This design was run with a modified .lib file in place of the original IHP SG13G2 PDK's. Gate delays, capacitances and power were changed (see the excerpt below), so these are not the results of the original IHP SG13G2. The PDK's .lef, .gds and wire RC files are unchanged.

<file path="src/rtl/vga_palette_if.sv">
// Bus bundle between the pixel generator / host and the colour lookup table.
//
// Handshake: the pixel stream is valid-only. The palette never stalls, so
// there is no ready; a pixel is accepted on every rising clk edge where
// pix_valid is high, and rgb/rgb_valid present it exactly two edges later.
// The host port has no handshake either: wr_en and pal_restore act on the
// edge where they are sampled high, and rd_data follows rd_idx one edge later.
interface vga_palette_if #(
  parameter int IDX_W = 4
);
  // pixel stream in
  logic             pix_valid;
  logic [IDX_W-1:0] pix_idx;
  logic             pix_blink;
  logic             pix_blank;
  logic             frame_tick;
  // colour stream out
  logic             rgb_valid;
  logic [7:0]       rgb;
  logic             blink_phase;
  // host write / readback / restore
  logic             wr_en;
  logic [IDX_W-1:0] wr_idx;
  logic [7:0]       wr_data;
  logic [IDX_W-1:0] rd_idx;
  logic [7:0]       rd_data;
  logic             pal_restore;

  // generator + host side
  modport master (
    output pix_valid, pix_idx, pix_blink, pix_blank, frame_tick,
    output wr_en, wr_idx, wr_data, rd_idx, pal_restore,
    input  rgb_valid, rgb, blink_phase, rd_data
  );

  // palette side
  modport slave (
    input  pix_valid, pix_idx, pix_blink, pix_blank, frame_tick,
    input  wr_en, wr_idx, wr_data, rd_idx, pal_restore,
    output rgb_valid, rgb, blink_phase, rd_data
  );
endinterface

</file>
<file path="src/rtl/vga_palette.sv">
// Programmable RGB332 colour lookup table with a 2-stage pixel pipeline,
// host write/readback port, restore-to-defaults and a frame-counted blink.
// Palette storage is a flop array so the 16-colour defaults exist straight
// out of reset without any initialisation sequence.
module vga_palette #(
  parameter int IDX_W        = 4,
  parameter int BLINK_FRAMES = 32
) (
  input  logic          clk,
  input  logic          rst_n,
  vga_palette_if.slave  bus
);

  localparam int         ENTRIES    = 2 ** IDX_W;
  localparam logic [7:0] BLINK_LAST = 8'(BLINK_FRAMES - 1);

  // Classic 16-colour decode; anything above 15 boots as black.
  function automatic logic [7:0] default_entry(input int idx);
    logic [7:0] val;
    case (idx)
      0:       val = 8'h00; // black
      1:       val = 8'hA0; // red
      2:       val = 8'h14; // green
      3:       val = 8'hFC; // yellow
      4:       val = 8'h03; // blue
      5:       val = 8'hA2; // magenta
      6:       val = 8'h16; // cyan
      7:       val = 8'hFF; // white
      8:       val = 8'h49; // gray
      9:       val = 8'hE0; // bright red
      10:      val = 8'h1C; // bright green
      11:      val = 8'hFD; // bright yellow
      12:      val = 8'h6F; // bright blue
      13:      val = 8'hE3; // bright magenta
      14:      val = 8'h5F; // bright cyan
      15:      val = 8'hFF; // white
      default: val = 8'h00;
    endcase
    return val;
  endfunction

  // ---------------------------------------------------------------------
  // Palette storage: one register per entry, each with its own default.
  // Lookups read pal[] before the edge, so a same-edge write or restore is
  // only seen by lookups from the following edge onwards.
  // ---------------------------------------------------------------------
  logic [7:0] pal [ENTRIES];

  for (genvar g = 0; g < ENTRIES; g++) begin : g_entry
    localparam logic [7:0] DEF = default_entry(g);
    logic [7:0] entry_q;

    // restore beats write; write only lands on the addressed entry
    always_ff @(posedge clk or negedge rst_n) begin
      if (!rst_n) begin
        entry_q <= DEF;
      end else if (bus.pal_restore) begin
        entry_q <= DEF;
      end else if (bus.wr_en && (bus.wr_idx == IDX_W'(g))) begin
        entry_q <= bus.wr_data;
      end
    end

    assign pal[g] = entry_q;
  end

  // ---------------------------------------------------------------------
  // Blink timing
  // ---------------------------------------------------------------------
  logic [7:0] blink_cnt_q, blink_cnt_d;
  logic       blink_phase_q, blink_phase_d;

  // count frame ticks; wrap and flip the phase after BLINK_FRAMES of them
  always_comb begin
    blink_cnt_d   = blink_cnt_q;
    blink_phase_d = blink_phase_q;
    if (bus.frame_tick) begin
      if (blink_cnt_q == BLINK_LAST) begin
        blink_cnt_d   = 8'h00;
        blink_phase_d = ~blink_phase_q;
      end else begin
        blink_cnt_d = blink_cnt_q + 8'h01;
      end
    end
  end

  // blink counter and phase registers
  always_ff @(posedge clk or negedge rst_n) begin
    if (!rst_n) begin
      blink_cnt_q   <= 8'h00;
      blink_phase_q <= 1'b0;
    end else begin
      blink_cnt_q   <= blink_cnt_d;
      blink_phase_q <= blink_phase_d;
    end
  end

  // ---------------------------------------------------------------------
  // Pixel pipeline stage 1: capture the incoming pixel attributes
  // ---------------------------------------------------------------------
  logic             s1_valid_q;
  logic [IDX_W-1:0] s1_idx_q;
  logic             s1_blink_q;
  logic             s1_blank_q;

  // register the pixel as presented; no stall, one pixel per clock
  always_ff @(posedge clk or negedge rst_n) begin
    if (!rst_n) begin
      s1_valid_q <= 1'b0;
      s1_idx_q   <= '0;
      s1_blink_q <= 1'b0;
      s1_blank_q <= 1'b0;
    end else begin
      s1_valid_q <= bus.pix_valid;
      s1_idx_q   <= bus.pix_idx;
      s1_blink_q <= bus.pix_blink;
      s1_blank_q <= bus.pix_blank;
    end
  end

  // ---------------------------------------------------------------------
  // Pixel pipeline stage 2: colour lookup
  // ---------------------------------------------------------------------
  logic [7:0] rgb_q, rgb_d;
  logic       rgb_valid_q, rgb_valid_d;

  // blank forces black, blink-on shows the background entry, else lookup;
  // idle slots always drive black
  always_comb begin
    rgb_d       = 8'h00;
    rgb_valid_d = s1_valid_q;
    if (s1_valid_q && !s1_blank_q) begin
      if (s1_blink_q && blink_phase_q) begin
        rgb_d = pal[0];
      end else begin
        rgb_d = pal[s1_idx_q];
      end
    end
  end

  // stage-2 output registers
  always_ff @(posedge clk or negedge rst_n) begin
    if (!rst_n) begin
      rgb_q       <= 8'h00;
      rgb_valid_q <= 1'b0;
    end else begin
      rgb_q       <= rgb_d;
      rgb_valid_q <= rgb_valid_d;
    end
  end

  // ---------------------------------------------------------------------
  // Host readback
  // ---------------------------------------------------------------------
  logic [7:0] rd_data_q;

  // sample the addressed entry every cycle
  always_ff @(posedge clk or negedge rst_n) begin
    if (!rst_n) begin
      rd_data_q <= 8'h00;
    end else begin
      rd_data_q <= pal[bus.rd_idx];
    end
  end

  assign bus.rgb         = rgb_q;
  assign bus.rgb_valid   = rgb_valid_q;
  assign bus.blink_phase = blink_phase_q;
  assign bus.rd_data     = rd_data_q;

endmodule
</file>
<file path="src/flat_wrapper.sv">
// flat-port wrapper written by rule: the top's interface ports become plain ports
module vga_palette_flat 
#(
  parameter int IDX_W        = 4,
  parameter int BLINK_FRAMES = 32
)
  (clk, rst_n, bus_pix_valid, bus_pix_idx, bus_pix_blink, bus_pix_blank, bus_frame_tick, bus_wr_en, bus_wr_idx, bus_wr_data, bus_rd_idx, bus_pal_restore, bus_rgb_valid, bus_rgb, bus_blink_phase, bus_rd_data);
  vga_palette_if #(.IDX_W(IDX_W)) bus_i ();
  input  logic clk;
  input  logic rst_n;
  input wire logic [$bits(bus_i.pix_valid)-1:0] bus_pix_valid;
  input wire logic [$bits(bus_i.pix_idx)-1:0] bus_pix_idx;
  input wire logic [$bits(bus_i.pix_blink)-1:0] bus_pix_blink;
  input wire logic [$bits(bus_i.pix_blank)-1:0] bus_pix_blank;
  input wire logic [$bits(bus_i.frame_tick)-1:0] bus_frame_tick;
  input wire logic [$bits(bus_i.wr_en)-1:0] bus_wr_en;
  input wire logic [$bits(bus_i.wr_idx)-1:0] bus_wr_idx;
  input wire logic [$bits(bus_i.wr_data)-1:0] bus_wr_data;
  input wire logic [$bits(bus_i.rd_idx)-1:0] bus_rd_idx;
  input wire logic [$bits(bus_i.pal_restore)-1:0] bus_pal_restore;
  output wire logic [$bits(bus_i.rgb_valid)-1:0] bus_rgb_valid;
  output wire logic [$bits(bus_i.rgb)-1:0] bus_rgb;
  output wire logic [$bits(bus_i.blink_phase)-1:0] bus_blink_phase;
  output wire logic [$bits(bus_i.rd_data)-1:0] bus_rd_data;
  assign bus_i.pix_valid = bus_pix_valid;
  assign bus_i.pix_idx = bus_pix_idx;
  assign bus_i.pix_blink = bus_pix_blink;
  assign bus_i.pix_blank = bus_pix_blank;
  assign bus_i.frame_tick = bus_frame_tick;
  assign bus_i.wr_en = bus_wr_en;
  assign bus_i.wr_idx = bus_wr_idx;
  assign bus_i.wr_data = bus_wr_data;
  assign bus_i.rd_idx = bus_rd_idx;
  assign bus_i.pal_restore = bus_pal_restore;
  assign bus_rgb_valid = bus_i.rgb_valid;
  assign bus_rgb = bus_i.rgb;
  assign bus_blink_phase = bus_i.blink_phase;
  assign bus_rd_data = bus_i.rd_data;
  vga_palette #(.IDX_W(IDX_W), .BLINK_FRAMES(BLINK_FRAMES)) u_core (.clk(clk), .rst_n(rst_n), .bus(bus_i));
endmodule
</file>
<file path="config.mk">
export PLATFORM = ihp-sg13g2
export DESIGN_NAME = vga_palette_flat
export DESIGN_NICKNAME = d
export VERILOG_FILES = /design/src/rtl/vga_palette_if.sv /design/src/rtl/vga_palette.sv /design/src/flat_wrapper.sv
export SDC_FILE = /design/constraint.sdc
export NUM_CORES = 1
export LEC_CHECK = 0
export BUFFER_PORTS_ARGS = -buffer_cell sg13g2_buf_2
export CAP_MARGIN = 20
export CORE_AREA = 25 25 274 215
export CTS_CLUSTER_SIZE = 5
export DETAILED_ROUTE_END_ITERATION = 6
export DIE_AREA = 0 0 299 240
export GPL_TIMING_DRIVEN = 0
export LIB_FILES = /design/modified/sg13g2_stdcell_typ_1p20V_25C.lib
export SYNTH_ARGS = -nofsm -noshare
export SYNTH_HDL_FRONTEND = slang
export SYNTH_SLANG_ARGS = --single-unit
</file>
<file path="constraint.sdc">
create_clock -name clk -period 1.4 [get_ports clk]
set_input_delay 0.21 -clock clk [delete_from_list [all_inputs] [get_ports clk]]
set_output_delay 0.21 -clock clk [all_outputs]
set_load 0.02 [all_outputs]
</file>
<file path="ihp-sg13g2_excerpts/config.mk">
# Some lines of ihp-sg13g2/config.mk
# The design's config.mk overrides what is set with ?=.
export DONT_USE_CELLS += \
sg13g2_lgcp_1 \
sg13g2_sighold \
sg13g2_slgcp_1 \
sg13g2_dfrbp_2
export CORE_MARGIN ?= 17.5
export PLACE_DENSITY ?= 0.65
export MIN_ROUTING_LAYER    ?= Metal2
export MAX_ROUTING_LAYER    ?= Metal5
</file>
<file path="ihp-sg13g2_excerpts/tech.lef">
# Some lines of ihp-sg13g2/lef/sg13g2_tech.lef
LAYER Metal1
  TYPE ROUTING ;
  DIRECTION HORIZONTAL ;
  PITCH 0.42 ;
  WIDTH 0.16 ;
END Metal1
LAYER Metal2
  TYPE ROUTING ;
  DIRECTION VERTICAL ;
  PITCH 0.48 ;
  WIDTH 0.20 ;
END Metal2
LAYER Metal3
  TYPE ROUTING ;
  DIRECTION HORIZONTAL ;
  PITCH 0.42 ;
  WIDTH 0.20 ;
END Metal3
LAYER Metal4
  TYPE ROUTING ;
  DIRECTION VERTICAL ;
  PITCH 0.48 ;
  WIDTH 0.20 ;
END Metal4
LAYER Metal5
  TYPE ROUTING ;
  DIRECTION HORIZONTAL ;
  PITCH 0.42 ;
  WIDTH 0.20 ;
END Metal5
# Some lines of ihp-sg13g2/lef/sg13g2_stdcell.lef
SITE CoreSite
  CLASS CORE ;
  SIZE 0.48 BY 3.78 ;
END CoreSite
</file>
<file path="ihp-sg13g2_excerpts/setRC.tcl">
# Some lines of ihp-sg13g2/setRC.tcl
# kohm/um and pF/um, for estimates until the routed wires are extracted.
set_layer_rc -layer Metal2 -resistance 2.53519E-03 -capacitance 1.69121E-04
set_layer_rc -layer Metal3 -resistance 1.54329E-03 -capacitance 1.82832E-04
set_layer_rc -layer Metal4 -resistance 6.31424E-04 -capacitance 1.66454E-04
set_layer_rc -layer Metal5 -resistance 6.84051E-04 -capacitance 8.57431E-05
set_wire_rc -signal -resistance 2.07259E-03 -capacitance 1.73072E-04
set_wire_rc -clock -resistance 2.48603E-03 -capacitance 1.44812E-04
</file>
<file path="ihp-sg13g2_excerpts/modified/cells.lib">
/* modified .lib: these are not the original PDK's values */
/* An excerpt, not the whole library; the values are the modified ones that the flow read. It holds,
   for a selection of cell families, the type with the most total area after synthesis of run 1. It
   also covers part of the worst setup path after synthesis of run 1. Some of that path's arcs have
   their delay table, with only the index points near the path's slews and loads. Of an arc's
   conditions, only those that set its delay on the path are kept. Further tables are examples, with
   their first few index points only. Everything else is left out. */
/* /design/modified/sg13g2_stdcell_typ_1p20V_25C.lib (modified) */
library (sg13g2_stdcell_typ_1p20V_25C) {
  delay_model : table_lookup;
  capacitive_load_unit (1,pf);
  leakage_power_unit : "1pW";
  time_unit : "1ns";
  voltage_unit : "1V";
  nom_voltage : 1.2;
  power_lut_template (POWER_7x7ds1) {
    variable_1 : input_transition_time;
    variable_2 : total_output_net_capacitance;
  }
  lu_table_template (TIMING_DELAY_7x7ds1) {
    variable_1 : input_net_transition;
    variable_2 : total_output_net_capacitance;
  }
  power_lut_template (passive_POWER_7x1ds1) {
    variable_1 : input_transition_time;
  }
  cell (sg13g2_a21oi_1) {
    area : 9.072;
    cell_leakage_power : 219.796;
    pin (Y) {
      direction : "output";
      function : "!((A1*A2)+B1)";
      max_capacitance : 0.3;
      timing () {
        related_pin : "A1";
        timing_sense : negative_unate;
        timing_type : combinational;
        cell_rise (TIMING_DELAY_7x7ds1) {
          index_1 ("0.0186, 0.0966, 0.174");
          index_2 ("0.001, 0.0234");
          values ( \
            "0.0370591, 0.141175", \
            "0.0573918, 0.166818", \
            "0.0685219, 0.188377" \
          );
        }
      }
      internal_power () {
        related_pin : "B1";
        rise_power (POWER_7x7ds1) {
          index_1 ("0.0186, 0.0966");
          index_2 ("0.001, 0.0234, 0.039");
          values ( \
            "0.00231502, 0.00277691, 0.0027343", \
            "0.00225366, 0.00252001, 0.00256959" \
          );
        }
      }
    }
    pin (A1) {
      direction : "input";
      capacitance : 0.00430991;
      rise_capacitance : 0.00426987;
      fall_capacitance : 0.00434995;
    }
    pin (A2) {
      direction : "input";
      capacitance : 0.00436077;
      rise_capacitance : 0.00442702;
      fall_capacitance : 0.00429452;
    }
    pin (B1) {
      direction : "input";
      capacitance : 0.00411595;
      rise_capacitance : 0.00421678;
      fall_capacitance : 0.00401514;
    }
  }
  cell (sg13g2_and3_1) {
    area : 12.7008;
    cell_leakage_power : 275.725;
    pin (X) {
      direction : "output";
      function : "(A*B*C)";
      max_capacitance : 0.3;
      timing () {
        related_pin : "A";
        timing_sense : positive_unate;
        timing_type : combinational;
        cell_rise (TIMING_DELAY_7x7ds1) {
          index_1 ("0.0186, 0.0966, 0.174");
          index_2 ("0.001, 0.0234, 0.039");
          values ( \
            "0.103385, 0.190334, 0.240892", \
            "0.139955, 0.227491, 0.278379", \
            "0.166576, 0.255877, 0.306791" \
          );
        }
      }
    }
    pin (A) {
      direction : "input";
      capacitance : 0.00281465;
      rise_capacitance : 0.00280675;
      fall_capacitance : 0.00282254;
    }
    pin (B) {
      direction : "input";
      capacitance : 0.002791;
      rise_capacitance : 0.00283775;
      fall_capacitance : 0.00274424;
    }
    pin (C) {
      direction : "input";
      capacitance : 0.00279995;
      rise_capacitance : 0.00286004;
      fall_capacitance : 0.00273987;
    }
  }
  cell (sg13g2_buf_1) {
    area : 7.2576;
    cell_leakage_power : 161.063;
    pin (X) {
      direction : "output";
      function : "A";
      max_capacitance : 0.3;
    }
    pin (A) {
      direction : "input";
      capacitance : 0.00242183;
      rise_capacitance : 0.00245322;
      fall_capacitance : 0.00239043;
    }
  }
  cell (sg13g2_buf_2) {
    area : 9.072;
    pin (X) {
      direction : "output";
      function : "A";
      max_capacitance : 0.6;
      timing () {
        related_pin : "A";
        timing_sense : positive_unate;
        timing_type : combinational;
        cell_rise (TIMING_DELAY_7x7ds1) {
          index_1 ("0.0186, 0.0966");
          index_2 ("0.001, 0.0468, 0.078, 0.1296");
          values ( \
            "0.0504615, 0.113582, 0.15297, 0.217726", \
            "0.0841576, 0.148251, 0.187596, 0.252307" \
          );
        }
      }
    }
    pin (A) {
      direction : "input";
      capacitance : 0.00280261;
      rise_capacitance : 0.00284941;
      fall_capacitance : 0.00275581;
    }
  }
  cell (sg13g2_dfrbpq_1) {
    area : 48.9888;
    cell_leakage_power : 566.673;
    pin (Q) {
      direction : "output";
      function : "IQ";
      max_capacitance : 0.3;
      timing () {
        related_pin : "CLK";
        timing_sense : non_unate;
        timing_type : rising_edge;
        cell_rise (TIMING_DELAY_7x7ds1) {
          index_1 ("0.0186, 0.0966, 0.174");
          index_2 ("0.001, 0.0234, 0.039");
          values ( \
            "0.171943, 0.243712, 0.291359", \
            "0.213271, 0.285672, 0.333447", \
            "0.241507, 0.313775, 0.361538" \
          );
        }
      }
    }
    pin (CLK) {
      direction : "input";
      capacitance : 0.00401604;
      rise_capacitance : 0.00430556;
      fall_capacitance : 0.00367826;
      internal_power () {
        rise_power (passive_POWER_7x1ds1) {
          index_1 ("0.0186, 0.0966");
          values ( \
            "0.00961072, 0.00927463" \
          );
        }
      }
    }
    pin (D) {
      direction : "input";
      capacitance : 0.00205845;
      rise_capacitance : 0.00204382;
      fall_capacitance : 0.00207309;
    }
    pin (RESET_B) {
      direction : "input";
      capacitance : 0.00737566;
      rise_capacitance : 0.00739006;
      fall_capacitance : 0.00736365;
    }
    ff (IQ,IQN) {
      clear : "RESET_B'";
      clocked_on : "CLK";
      next_state : "D";
    }
  }
  cell (sg13g2_inv_1) {
    area : 5.4432;
    cell_leakage_power : 105.845;
    pin (Y) {
      direction : "output";
      function : "!(A)";
      max_capacitance : 0.3;
      timing () {
        related_pin : "A";
        timing_sense : negative_unate;
        timing_type : combinational;
        cell_rise (TIMING_DELAY_7x7ds1) {
          index_1 ("0.0186, 0.0966");
          index_2 ("0.001, 0.0234");
          values ( \
            "0.0201534, 0.083199", \
            "0.0390367, 0.124831" \
          );
        }
      }
    }
    pin (A) {
      direction : "input";
      capacitance : 0.00421515;
      rise_capacitance : 0.00429122;
      fall_capacitance : 0.00413909;
    }
  }
  cell (sg13g2_mux4_1) {
    area : 38.1024;
    cell_leakage_power : 567.269;
    pin (X) {
      direction : "output";
      function : "(A0*(!S0*!S1))+(A1*(S0*!S1))+(A2*(!S0*S1))+(A3*(S0*S1))";
      max_capacitance : 0.3;
      timing () {
        related_pin : "A1";
        timing_sense : positive_unate;
        timing_type : combinational;
        cell_fall (TIMING_DELAY_7x7ds1) {
          index_1 ("0.0186, 0.0966, 0.174");
          index_2 ("0.001, 0.0234");
          values ( \
            "0.169873, 0.253388", \
            "0.201953, 0.285538", \
            "0.227527, 0.311726" \
          );
        }
      }
      timing () {
        related_pin : "S0";
        timing_sense : negative_unate;
        timing_type : combinational;
        when : "(A2 * !A3 * S1)";
        cell_fall (TIMING_DELAY_7x7ds1) {
          index_1 ("0.0966, 0.174, 0.3294, 0.6408");
          index_2 ("0.001, 0.0234, 0.039");
          values ( \
            "0.246149, 0.330993, 0.373343", \
            "0.272669, 0.35742, 0.399311", \
            "0.31169, 0.396241, 0.437961", \
            "0.369987, 0.454819, 0.496401" \
          );
        }
      }
      internal_power () {
        related_pin : "S1";
        rise_power (POWER_7x7ds1) {
          index_1 ("0.0186, 0.0966, 0.174");
          index_2 ("0.001, 0.0234");
          values ( \
            "0.010188, 0.0105979", \
            "0.0105899, 0.0110864", \
            "0.0109625, 0.011338" \
          );
        }
      }
    }
    pin (A0) {
      direction : "input";
      capacitance : 0.00345018;
      rise_capacitance : 0.00350409;
      fall_capacitance : 0.00339626;
    }
    pin (A1) {
      direction : "input";
      capacitance : 0.00342208;
      rise_capacitance : 0.00347268;
      fall_capacitance : 0.00337149;
    }
    pin (A2) {
      direction : "input";
      capacitance : 0.0034485;
      rise_capacitance : 0.00350027;
      fall_capacitance : 0.00339673;
    }
    pin (A3) {
      direction : "input";
      capacitance : 0.00352508;
      rise_capacitance : 0.0035754;
      fall_capacitance : 0.00347475;
    }
    pin (S0) {
      direction : "input";
      capacitance : 0.0102285;
      rise_capacitance : 0.01219;
      fall_capacitance : 0.00826696;
    }
    pin (S1) {
      direction : "input";
      capacitance : 0.00622238;
      rise_capacitance : 0.00629089;
      fall_capacitance : 0.00615387;
    }
  }
  cell (sg13g2_nand2_1) {
    area : 7.2576;
    cell_leakage_power : 142.992;
    pin (Y) {
      direction : "output";
      function : "!(A*B)";
      max_capacitance : 0.3;
      timing () {
        related_pin : "A";
        timing_sense : negative_unate;
        timing_type : combinational;
        cell_rise (TIMING_DELAY_7x7ds1) {
          index_1 ("0.0186, 0.0966, 0.174");
          index_2 ("0.001, 0.0234");
          values ( \
            "0.0184016, 0.0703568", \
            "0.0354015, 0.104906", \
            "0.0438852, 0.132279" \
          );
        }
      }
    }
    pin (A) {
      direction : "input";
      capacitance : 0.00383829;
      rise_capacitance : 0.00389376;
      fall_capacitance : 0.00378281;
    }
    pin (B) {
      direction : "input";
      capacitance : 0.0039609;
      rise_capacitance : 0.00411772;
      fall_capacitance : 0.00380407;
    }
  }
  cell (sg13g2_nor2_1) {
    area : 7.2576;
    cell_leakage_power : 162.53;
    pin (Y) {
      direction : "output";
      function : "!(A+B)";
      max_capacitance : 0.3;
      timing () {
        related_pin : "A";
        timing_sense : negative_unate;
        timing_type : combinational;
        cell_rise (TIMING_DELAY_7x7ds1) {
          index_1 ("0.0186, 0.0966");
          index_2 ("0.001, 0.0234, 0.039");
          values ( \
            "0.0486596, 0.200584, 0.304727", \
            "0.0761083, 0.236686, 0.34118" \
          );
        }
      }
    }
    pin (A) {
      direction : "input";
      capacitance : 0.00361841;
      rise_capacitance : 0.00358449;
      fall_capacitance : 0.00365232;
    }
    pin (B) {
      direction : "input";
      capacitance : 0.00347368;
      rise_capacitance : 0.0035614;
      fall_capacitance : 0.00338595;
    }
  }
  cell (sg13g2_o21ai_1) {
    area : 9.072;
    cell_leakage_power : 263.411;
    pin (Y) {
      direction : "output";
      function : "!((A1+A2)*B1)";
      max_capacitance : 0.3;
      timing () {
        related_pin : "A1";
        timing_sense : negative_unate;
        timing_type : combinational;
        cell_rise (TIMING_DELAY_7x7ds1) {
          index_1 ("0.0186, 0.0966, 0.174");
          index_2 ("0.001, 0.0234, 0.039");
          values ( \
            "0.0474575, 0.158775, 0.234999", \
            "0.0676973, 0.181783, 0.258207", \
            "0.0808576, 0.201473, 0.278177" \
          );
        }
      }
    }
    pin (A1) {
      direction : "input";
      capacitance : 0.00428187;
      rise_capacitance : 0.00439951;
      fall_capacitance : 0.00416423;
    }
    pin (A2) {
      direction : "input";
      capacitance : 0.00424256;
      rise_capacitance : 0.00447998;
      fall_capacitance : 0.00400515;
    }
    pin (B1) {
      direction : "input";
      capacitance : 0.00407623;
      rise_capacitance : 0.00419052;
      fall_capacitance : 0.00396194;
    }
  }
  cell (sg13g2_or2_1) {
    area : 9.072;
    cell_leakage_power : 220.598;
    pin (X) {
      direction : "output";
      function : "(A+B)";
      max_capacitance : 0.3;
      timing () {
        related_pin : "A";
        timing_sense : positive_unate;
        timing_type : combinational;
        cell_rise (TIMING_DELAY_7x7ds1) {
          index_1 ("0.0186, 0.0966, 0.174");
          index_2 ("0.001, 0.0234, 0.039");
          values ( \
            "0.059185, 0.128458, 0.174063", \
            "0.0982069, 0.168029, 0.21369", \
            "0.123372, 0.194107, 0.239724" \
          );
        }
      }
    }
    pin (A) {
      direction : "input";
      capacitance : 0.00286375;
      rise_capacitance : 0.00285279;
      fall_capacitance : 0.0028747;
    }
    pin (B) {
      direction : "input";
      capacitance : 0.00266466;
      rise_capacitance : 0.00272479;
      fall_capacitance : 0.00260451;
    }
  }
  cell (sg13g2_xnor2_1) {
    area : 14.5152;
    cell_leakage_power : 243.459;
    pin (Y) {
      direction : "output";
      function : "!(A^B)";
      max_capacitance : 0.3;
      timing () {
        related_pin : "A";
        timing_sense : non_unate;
        timing_type : combinational;
        cell_rise (TIMING_DELAY_7x7ds1) {
          index_1 ("0.0186, 0.0966, 0.174");
          index_2 ("0.001, 0.0234, 0.039");
          values ( \
            "0.0386212, 0.132355, 0.196206", \
            "0.0581758, 0.155194, 0.219304", \
            "0.0703235, 0.174921, 0.239585" \
          );
        }
      }
    }
    pin (A) {
      direction : "input";
      capacitance : 0.0069148;
      rise_capacitance : 0.00695563;
      fall_capacitance : 0.00687398;
    }
    pin (B) {
      direction : "input";
      capacitance : 0.00625862;
      rise_capacitance : 0.00628482;
      fall_capacitance : 0.00623242;
    }
  }
}
</file>
The following results are with the modified .lib, not the original.
; The excerpt's cells in the synthesized netlist of run 1
[synth_cells_by_type]
columns = cell_type, count, total_area_um2
row1 = dfrbpq_1, 161, 7887.2
row2 = mux4_1, 65, 2476.7
row3 = a21oi_1, 117, 1061.4
row4 = nand2_1, 126, 914.5
row5 = nor2_1, 112, 812.9
row6 = inv_1, 68, 370.1
row7 = o21ai_1, 40, 362.9
row8 = buf_1, 38, 275.8
row9 = buf_2, 25, 226.8
row10 = xnor2_1, 6, 87.1
row11 = or2_1, 4, 36.3
row12 = and3_1, 2, 25.4
row13 = other types (18), 125, 1587.3
row14 = all cells, 889, 16124.3

; Worst setup path after synthesis of run 1, arc by arc
; OpenSTA, ideal clock, no wires.
[synth_launch]
path_type = in2reg
input_arrival_ns = 0.2100
[synth_path_arcs]
columns = cell_type, arc, edges, input_transition_ns, output_load_pF, arc_delay_ns, t_out_ns
row1 = buf_2, A->X, rise->rise, 0.0000, 0.0342, 0.0880, 0.2980
row2 = buf_2, A->X, rise->rise, 0.0714, 0.1101, 0.2166, 0.5147
row3 = mux4_1, S0->X, rise->fall, 0.2088, 0.0034, 0.2904, 0.8051
row4 = mux4_1, A1->X, fall->fall, 0.0444, 0.0021, 0.1845, 0.9896
[synth_path_end]
t_arrival_ns = 0.9896
t_required_ns = 1.2607
setup_slack_ns = 0.2711

The following results are with the modified .lib, not the original.
==> impl_metrics.json, run 1 <==
{
  "syn-cell-area_um2": 16100,
  "areaGrowthSynthToFinish_pct": 16.1,
  "antenna_found_initial": 0,
  "synthesis.instances": 889,
  "detailedPlacementHpwl_um": 33400,
  "clockRootBuffer": "buf_8",
  "crit_fanout": 8,
  "drv_slew": 0,
  "synth.net_count": 917,
  "global_route.usage.metal4_pct": 0.399,
  "placement.setup.worst_slack_ps": -538,
  "gr-usage-all-layers_pct": 7.81,
  "timing.setup.tns_ps": 0,
  "final_layout_size_suffix_gt1_share_pct": 15.1,
  "yosys.area.top_type": "dfrbpq_1",
  "synthesis.yosys.warnings": 1,
  "violations": "fanout limit",
  "drtIter0Drc": 508,
  "final_min_period_over_clock_period_pct": 96.2,
  "post_drt_via_cell_ratio": 6.95,
  "timing.max_cap.violations": 0,
  "number_of_endpoints_failing_setup_at_the_final_stage": 0,
  "clock_path_buffers": 3,
  "cts.sink_count": 161,
  "clk_latency_ps": 350,
  "crit_arrival_ps": 1540,
  "synth.distinct_cells": 30,
  "finalHoldViolCount": 0,
  "grt_setup_unrepaired": "false",
  "global_route_wire_length_before_repair_um": 61600,
  "power.switching_fraction_pct": 21.2,
  "routed-via-count": 7390,
  "gp_congestion": 0.509,
  "number_of_max_fanout_violations_in_the_final_report": 1,
  "clock_skew_ps": 24.6,
  "synth_sequential_area_ratio_pct": 48.9,
  "synthTopCellsByArea": "dfrbpq_1 (49%), mux4_1 (15%), a21oi_1 (6.6%)",
  "floorplan.io_pins": 46,
  "grt_max_degree": 17,
  "outcome": "finished with violations",
  "grt_residual_overflow": 0,
  "critPathLaunchType": "flip-flop",
  "metal3_usage_pct": 14.2,
  "floorplan.die_area_um2": 71800,
  "seq_power_share_pct": 47.5,
  "fmax_ghz": 0.742,
  "hold_path_class": "in -> reg",
  "antenna_violating_nets_post_route": 0,
  "power.share.combinational_pct": 9.7,
  "timing.hold.ws_ps": 89.9,
  "worst_slew_pin_slew_ps": 555,
  "post_synth.cell_area_avg_um2": 18.1,
  "die-height_um": 240,
  "die_width_um": 299,
  "p_leak_uw": 3.27,
  "layout_min_cycle_time_ps": 1350,
  "global_route.peak_usage_layer": "Metal2",
  "detail_route.drc_violations": 0,
  "initial_utilization_pct": 35.1,
  "core_area_um2": 46000,
  "routed_wirelength_um": 42900,
  "layout_cell_area_excl_fill_um2": 18700,
  "port_buffers": 29,
  "nFillCells": 2764,
  "slew_headroom_pct": 77.9,
  "power.density_cell_area_nw_per_um2": 646,
  "placed_area_um2": 17000,
  "vdd_ir_drop_max_mv": 9.17,
  "cts_inserted_buffers": 49,
  "tap_cells": 0,
  "worst_slack_ps": 52.9,
  "netsw_uw": 2560,
  "synth_top_area_share_pct": 48.9,
  "critical_path_class": "reg -> reg",
  "p_int_uw": 9530,
  "maximum_level_of_the_cts_h_tree": 5,
  "vias_in_the_first_global_route": 7483,
  "use_metal2_pct": 16.5,
  "ys_ff_latch": 161,
  "crit_required_ps": 1590,
  "layout.cells.most_common_list": "dfrbpq_1 (161), nand2_1 (126), a21oi_1 (117), buf_1 (112), nor2_1 (112)",
  "cp-end-kind": "flip-flop",
  "final_nets": 1092,
  "leading_cell_type_in_the_layout_fill_and_taps_excluded": "dfrbpq_1",
  "placementRows": 49,
  "wire_per_inst_um": 40.4,
  "diodes": 0,
  "tritoncts_clock_tree": "done",
  "clock_power_share_pct": 42.8,
  "drt_pre_antenna_iters": 4,
  "cts.reportedPaths.clkPinSlew_ps": 30
}
==> layout make-up <==
cell class / instances / area, µm² / share of cell area (%)
sequential: 161 / 7890 / 42.1
inverter: 68 / 370 / 1.98
buffer: 81 / 858 / 4.58
multi-input combinational: 579 / 7010 / 37.4
clock buffer: 49 / 1500 / 8.03
clock inverter: 1 / 5.44 / 0.0291
timing repair buffer: 124 / 1090 / 5.82
==> critical path, stage by stage, from the launching register on <==
cell and delay (ps):
dfrbpq_1 190, buf_4 160, buf_8 110, buf_4 130, nor2b_1 330, a221oi_1 130
o21ai_1 50, nand3_1 110
==> kinds of logic (layout without fill, tap and decap cells) <==
group | Yosys count | in the layout | share of synthesized area, %
xor gates and xnor gates | 8 | 8 | 0.720
DFF | 161 | 161 | 48.9
muxes | 77 | 77 | 16.7
and+or+nand+nor | 325 | 325 | 16.3
AOI/OAI and AO/OA | 169 | 169 | 9.73
buffers and inverters | 149 | 323 | 7.62
==> power by group through the flow <==
stage / Clock [µW] / Sequential (µW) / Combinational, µW
floorplan: 0 / 5800 / 731
global placement: 0 / 5820 / 1060
detailed placement: 0 / 5790 / 1140
CTS: 5170 / 5750 / 1150
global route: 5390 / 5760 / 1230
finish: 5180 / 5750 / 1170
==> worst paths after layout <==
check | from | slack (ps) | end | depth (start not counted)
min reg2reg | u_core.rgb_valid_d | 230 | u_core.bus.rgb_valid | 0
min | bus_pal_restore | 90 | u_core.g_entry[9].entry_q[5] | 2
max | u_core.s1_idx_q[0] | 50 | u_core.bus.rgb[3] | 7
max in group asynchronous | rst_n | 90 | u_core.bus.rgb[4] | 6
min in group asynchronous | rst_n | 500 | u_core.g_entry[9].entry_q[4] | 3
max reg2reg | u_core.s1_idx_q[0] | 50 | u_core.bus.rgb[3] | 7
==> cells in the mapped netlist (all sizes together) <==
cell type / n
o21ai: 40
and3: 2
a22oi: 8
nor2b: 15
xor2: 2
nor2: 125
nand3b: 3
nor4: 1
buf: 81
a21oi: 117
nand3: 10
xnor2: 6
nor3: 3
and2: 2
or2: 4
dfrbpq: 161
inv: 68
mux2: 12
mux4: 65
a221oi: 4
nand2: 130
nand2b: 30
==> sequential cells by signal, summed over array words and instances, names as in the netlist <==
signal,flops
u_core.g_entry.entry_q,128
u_core.rgb_valid_d,1
u_core.bus.blink_phase,1
u_core.bus.rgb,8
u_core.blink_cnt_q,8
u_core.s1_blink_q,1
u_core.bus.rgb_valid,1
u_core.s1_idx_q,4
u_core.s1_blank_q,1
u_core.bus.rd_data,8
==> metrics by stage <==
| step | util (%) | std cells | power (µW) |
|---|---|---|---|
| finish | 40.7 | 1063 | 12100 |
| global placement | 35.7 | 918 | 6880 |
| detailed placement | 37.0 | 1002 | 6930 |
| floorplan | - | 889 | 6530 |
| global route | 40.7 | 1063 | 12400 |
| CTS | 40.6 | 1060 | 12100 |
==> routing by layer <==
metal   routed length (µm)  vias to the layer above
Metal5                 415                        -
Metal3               21300                      325
Metal1                   -                     3540
Metal2               18800                     3507
Metal4                2380                       18
==> repair_timing <==
item,4_1_cts,5_1_grt
endpoints found under the hold margin,8,0
setup buffers,0,3
endpoints found under the setup margin,13,16
hold buffers,8,0
pin swaps,0,1
resized for setup,9,8
Note: power is estimated with default switching activity, not from simulation.
==> inputs of run 2 (changes only) <==
--- a/config.mk
+++ b/config.mk
@@ -15,2 +15,3 @@
 export LIB_FILES = /design/modified/sg13g2_stdcell_typ_1p20V_25C.lib
+export SLEW_MARGIN = 0
 export SYNTH_ARGS = -nofsm -noshare
==> constraint.sdc (replaced) <==
create_clock -name clk -period 1.4 [get_ports clk]
set_input_delay 0.28 -clock clk [delete_from_list [all_inputs] [get_ports clk]]
set_output_delay 0.28 -clock clk [all_outputs]
set_load 0.02 [all_outputs]
The following results are with the modified .lib, not the original.
==> run 2 against run 1 <==
  * Largest power group unchanged
  * Via count up 0.83%
  * Clock-buffer cell count unchanged
  * Final cell count is essentially flat
  * The flow still finishes with violations (fanout limit)
==> impl_metrics.json, run 2 (synthesis gave the netlist of run 1 again) <==
{
  "outcome": "finished with violations",
  "violations": "fanout limit",
  "vias_in_the_first_global_route": 7465,
  "worst_path_dominant_cell_family": "buffers and inverters",
  "gp_congestion": 0.509,
  "reg2reg_slack_ps": 70,
  "global_route_wire_length_before_repair_um": 61600,
  "fmax_ghz": 0.735,
  "core_area_um2": 46000,
  "areaGrowthSynthToFinish_pct": 16.1,
  "crit_required_ps": 1580,
  "clk_latency_ps": 350,
  "critical_path_buffers_and_inverters": 3,
  "port_buffers": 29,
  "placed_area_um2": 17000,
  "critPathLaunchType": "input port",
  "initial_utilization_pct": 35.1,
  "p_total_uw": 12100,
  "drv_slew": 0,
  "routed-via-count": 7451,
  "layout_cell_area_excl_fill_um2": 18700,
  "floorplan.die_area_um2": 71800,
  "grt_max_degree": 17,
  "die-height_um": 240,
  "gr-usage-all-layers_pct": 7.81,
  "post_drt_via_cell_ratio": 7.02,
  "crit_arrival_ps": 1540,
  "critical_path.slowest_cell": "buf_1",
  "worst_path_largest_cell_delay_ps": 380,
  "antenna_violating_nets_post_route": 0,
  "hold_path_class": "in -> reg",
  "drtIter0Drc": 549,
  "final_nets": 1091,
  "nFillCells": 2761,
  "critical_path_class": "in -> reg",
  "worst_slew_pin_slew_ps": 584,
  "cts_inserted_buffers": 49,
  "floorplan.io_pins": 46,
  "power.density_cell_area_nw_per_um2": 646,
  "crit_path_cell_trace": "buf_2, buf_2, buf_1, mux4_1, mux4_1",
  "p_int_uw": 9530,
  "leading_cell_type_in_the_layout_fill_and_taps_excluded": "dfrbpq_1",
  "routed_wirelength_um": 42900,
  "clockRootBuffer": "buf_8",
  "wire_per_inst_um": 40.4,
  "crit_fanout": 8,
  "cts.reportedPaths.clkPinSlew_ps": 20,
  "max_flop_register": "u_core.g_entry.entry_q",
  "final_layout_size_suffix_gt1_share_pct": 15.3,
  "finalHoldViolCount": 0,
  "detail_route.drc_violations": 0,
  "number_of_max_fanout_violations_in_the_final_report": 1,
  "vdd_ir_drop_max_mv": 9.15,
  "timing.max_cap.violations": 0,
  "maximum_level_of_the_cts_h_tree": 5,
  "layout.core_utilization_pct": 40.7,
  "layout_min_cycle_time_ps": 1360,
  "cp.depth": 5,
  "seq_power_share_pct": 47.5,
  "power.share.combinational_pct": 9.7,
  "clock_path_buffers": 3,
  "layout.cells.most_common_list": "dfrbpq_1 (161), nand2_1 (126), a21oi_1 (117), nor2_1 (112), buf_1 (110)",
  "min_delay_path_depth": 2,
  "max_reg_flops": 128,
  "placementRows": 49,
  "tritoncts_clock_tree": "done",
  "clock_skew_ps": 27.3,
  "die_width_um": 299,
  "final_min_period_over_clock_period_pct": 97.2,
  "cts.sink_count": 161,
  "p_leak_uw": 3.27,
  "diodes": 0,
  "grt_residual_overflow": 0,
  "number_of_endpoints_failing_setup_at_the_final_stage": 0,
  "cp-end-kind": "flip-flop",
  "antenna_found_initial": 0,
  "detailedPlacementHpwl_um": 33400,
  "worst-r2r-cell-count": 7,
  "power.switching_fraction_pct": 21.2,
  "grt_setup_unrepaired": "false",
  "netsw_uw": 2560,
  "slew_headroom_pct": 76.7,
  "drt_pre_antenna_iters": 4,
  "clock_power_share_pct": 42.8,
  "tap_cells": 0
}
run 2: path summary, 6_finish.rpt:
| kind | start | end |
|---|---|---|
| hold / removal | bus_frame_tick | u_core.blink_cnt_q[0] |
| setup / recovery | bus_rd_idx[2] | u_core.bus.rd_data[3] |
| min in group asynchronous | rst_n | u_core.g_entry[9].entry_q[4] |
| setup reg to reg | u_core.s1_idx_q[0] | u_core.bus.rgb[3] |
| max in group asynchronous | rst_n | u_core.bus.rgb[4] |
| hold reg to reg | u_core.rgb_valid_d | u_core.bus.rgb_valid |
run 2: per-layer routing:
layer   wire length [µm]  global-route usage, %  share of wire [%]  up-vias
Metal1                 -                      -                  -     3534
Metal2             18800                   16.5                 44     3573
Metal3             21300                   14.2                 50      318
Metal4              2250                  0.387                5.2       26
Metal5               543                  0.229                1.3        -
run 2: repair_timing:
| item | in CTS | in global routing |
|---|---|---|
| setup buffers | 0 | 3 |
| pin swaps | 0 | 1 |
| endpoints found under the hold margin | 2 | 5 |
| setup endpoints to repair | 21 | 20 |
| gates resized for setup | 10 | 10 |
| hold buffers | 2 | 5 |
run 2: area by class of cell:
cell class | count | area (µm²) | share of cell area (%)
inverters | 68 | 370 | 1.98
clock buffers | 49 | 1500 | 8.04
plain buffers | 81 | 858 | 4.59
flip-flops and latches | 161 | 7890 | 42.1
clock inverters | 1 | 5.44 | 0.0291
multi-input cells | 579 | 7010 | 37.4
repair buffers | 123 | 1080 | 5.79
run 2: power by group through the flow:
stage	clock, µW	sequential (µW)	combinational (µW)
finish	5180	5750	1170
global placement	0	5820	1060
detailed placement	0	5790	1140
floorplan	0	5800	731
CTS	5170	5750	1140
global route	5390	5760	1230
run 2: per-stage QoR:
stage	hold WS, ps	worst slack, ps	std cells	TNS (ps)
after floorplan	215	201	889	0
after global placement	218	-1610	918	-248310
after detailed placement	218	-608	1002	-19480
after CTS	0.401	6.97	1054	0
after global routing	56.7	0.313	1062	0
final	91.1	39.5	1062	0
==> inputs of run 3 (changes only) <==
Settings changed: ABC_AREA set to 1, CORE_AREA 25 25 274 215 to 25 25 281 220, DIE_AREA 0 0 299 240 to 0 0 306 245.
The following results are with the modified .lib, not the original.
==> run 3 against run 2 <==
  * The run still ends with fanout limit unresolved
  * Die area grew 4.5%
  * Total power grew 8.8%
  * Synthesized area grew 5.3%
  * Routed wire length grew 17%
  * Worst hold slack lost 54 ps
  * Utilization shrank 0.69 points
  * Highest routed layer unchanged
==> impl_metrics.json, run 3 <==
{
  "outcome": "finished with violations",
  "violations": "fanout limit",
  "placement.setup.worst_slack_ps": -484,
  "layout_min_cycle_time_ps": 1370,
  "crit_required_ps": 1570,
  "synth.net_count": 1172,
  "cts_inserted_buffers": 49,
  "number_of_max_fanout_violations_in_the_final_report": 1,
  "routed_wirelength_um": 50100,
  "global_route_wire_length_before_repair_um": 70500,
  "number_of_endpoints_failing_setup_at_the_final_stage": 0,
  "post_synth.cell_area_avg_um2": 14.8,
  "detail_route.drc_violations": 0,
  "cp-end-kind": "flip-flop",
  "gp_congestion": 0.529,
  "port_buffers": 39,
  "grt_setup_unrepaired": "false",
  "slew_headroom_pct": 80.7,
  "hold_path_class": "in -> reg",
  "synthMostInstantiatedCell": "nand2_1",
  "placed_area_um2": 18000,
  "drtIter0Drc": 758,
  "synth.distinct_cells": 29,
  "seq_power_share_pct": 46.5,
  "clock_skew_ps": 8.74,
  "final_layout_size_suffix_gt1_share_pct": 16.7,
  "drt_pre_antenna_iters": 5,
  "worst_slack_ps": 26.7,
  "areaGrowthSynthToFinish_pct": 16.1,
  "drv_slew": 0,
  "vias_in_the_first_global_route": 8692,
  "grt_residual_overflow": 0,
  "maximum_level_of_the_cts_h_tree": 5,
  "tritoncts_clock_tree": "done",
  "cts_post_setup_buffers_inserted": 0,
  "wire_per_inst_um": 37.5,
  "ys_dominant_reg_cell": "dfrbpq_1",
  "critPathLaunchType": "input port",
  "post_drt_via_cell_ratio": 6.71,
  "worst_slew_pin_slew_ps": 485,
  "clockRootBuffer": "buf_8",
  "timing.max_cap.violations": 0,
  "p_total_uw": 13200,
  "multi_input_comb_area_um2": 7050,
  "crit_fanout": 8,
  "finalHoldViolCount": 0,
  "leading_cell_type_in_the_layout_fill_and_taps_excluded": "nand2_1",
  "floorplan.die_area_um2": 75000,
  "gr-usage-all-layers_pct": 8.58,
  "floorplan.io_pins": 46,
  "vdd_ir_drop_max_mv": 13.6,
  "final_min_period_over_clock_period_pct": 98.1,
  "netsw_uw": 3220,
  "core_area_um2": 49200,
  "diodes": 0,
  "ys_ff_latch": 161,
  "fmax_ghz": 0.728,
  "max_flop_register": "u_core.g_entry.entry_q",
  "clk_latency_ps": 340,
  "nFillCells": 3100,
  "clock_power_share_pct": 39.2,
  "power.switching_fraction_pct": 24.5,
  "max_reg_flops": 128,
  "dp.cells": 1281,
  "synth_sequential_area_ratio_pct": 46.5,
  "final_nets": 1366,
  "die_width_um": 306,
  "tap_cells": 0,
  "detailedPlacementHpwl_um": 38900,
  "syn-cell-area_um2": 17000,
  "synth_commonest_cells": "nand2_1 (325), dfrbpq_1 (161), o21ai_1 (153), nand3_1 (133), inv_1 (100)",
  "critical_path_class": "in -> reg",
  "timing.hold.ws_ps": 36.8,
  "placementRows": 51,
  "synthTopCellsByArea": "dfrbpq_1 (46%), nand2_1 (14%), o21ai_1 (8.2%)",
  "cts.sink_count": 161,
  "p_int_uw": 9930,
  "synth_top_area_share_pct": 46.5,
  "layout.cells.most_common_list": "nand2_1 (321), dfrbpq_1 (161), o21ai_1 (153), nand3_1 (133), inv_1 (101)",
  "antenna_violating_nets_post_route": 0,
  "cts.reportedPaths.clkPinSlew_ps": 20,
  "p_leak_uw": 3.54,
  "stdcell_count": 1337,
  "routed-via-count": 8970,
  "die-height_um": 245,
  "crit_arrival_ps": 1540,
  "clock_path_buffers": 3,
  "antenna_found_initial": 0,
  "synthesis.yosys.warnings": 1,
  "synthesis.instances": 1144,
  "grt_max_degree": 17,
  "initial_utilization_pct": 34.5,
  "yosys.area.top_type": "dfrbpq_1",
  "seqCellArea_um2": 7890,
  "power.density_cell_area_nw_per_um2": 668,
  "power.share.combinational_pct": 14.3,
  "layout_cell_area_excl_fill_um2": 19700
}
-- run 3: critical path: stages --
cell and delay [ps]:
buf_8 50, buf_1 190, buf_4 160, buf_2 150
buf_2 150, buf_2 200, nand2_1 80, o21ai_1 40
o21ai_1 100, a22oi_1 130
-- run 3: cell families after synthesis --
group / count (synthesis) / synth area share, %
AO/OA/AOI/OAI: 230 / 12.5
XOR/XNOR: 6 / 0.513
buffers and inverters: 197 / 12.1
flip-flops: 161 / 46.5
multiplexers: 35 / 3.74
AND/OR/NAND/NOR: 515 / 24.7
-- run 3: final cells by class --
cell class,instances,share of cell area [%]
Clock buffer,49,7.63
Inverter,111,3.22
Buffer,86,7.19
Clock inverter,1,0.0276
Sequential cell,161,40.0
Multi-Input combinational cell,786,35.8
Timing Repair Buffer,143,6.13
-- run 3: path summary, 6_finish.rpt --
path                                    startpoint                           end  slack, ps  depth (start not counted)
worst max-delay path                 bus_rd_idx[2]         u_core.bus.rd_data[3]         30                         10
min in group asynchronous                    rst_n  u_core.g_entry[7].entry_q[7]        570                          3
worst min register to register  u_core.rgb_valid_d          u_core.bus.rgb_valid        230                          0
max in group asynchronous                    rst_n  u_core.g_entry[0].entry_q[7]         60                          5
worst max register to register  u_core.s1_idx_q[0]             u_core.bus.rgb[0]         50                         10
worst min-delay path                bus_pix_idx[1]            u_core.s1_idx_q[1]         40                          1
-- run 3: power groups by stage --
stage | Sequential [µW] | Clock (µW) | Combinational [µW]
floorplan | 6130 | 0 | 1170
global placement | 6180 | 0 | 1710
detailed placement | 6150 | 0 | 1820
CTS | 6110 | 5150 | 1830
global route | 6140 | 5350 | 2010
finish | 6120 | 5150 | 1890
-- run 3: timing repair --
item / CTS / global route
hold endpoints to repair: 2 / 4
hold buffers: 2 / 4
gates resized for setup: 9 / 12
endpoints found under the setup margin: 14 / 13
-- run 3: layer usage --
metal | wire length [µm] | track usage [%] | share of wire, % | vias up
Metal5 | 328 | 0.0182 | 0.65 | -
Metal1 | - | - | - | 4258
Metal3 | 26100 | 16.7 | 52 | 487
Metal2 | 20000 | 17.0 | 40 | 4190
Metal4 | 3740 | 0.608 | 7.5 | 35
-- run 3: stage by stage --
stage	utilization (%)	setup TNS (ps)
after detailed placement	36.6	-13560
final	40.0	0
after global routing	40.0	0
after global placement	35.2	-250470
after CTS	39.8	0
after floorplan	-	0
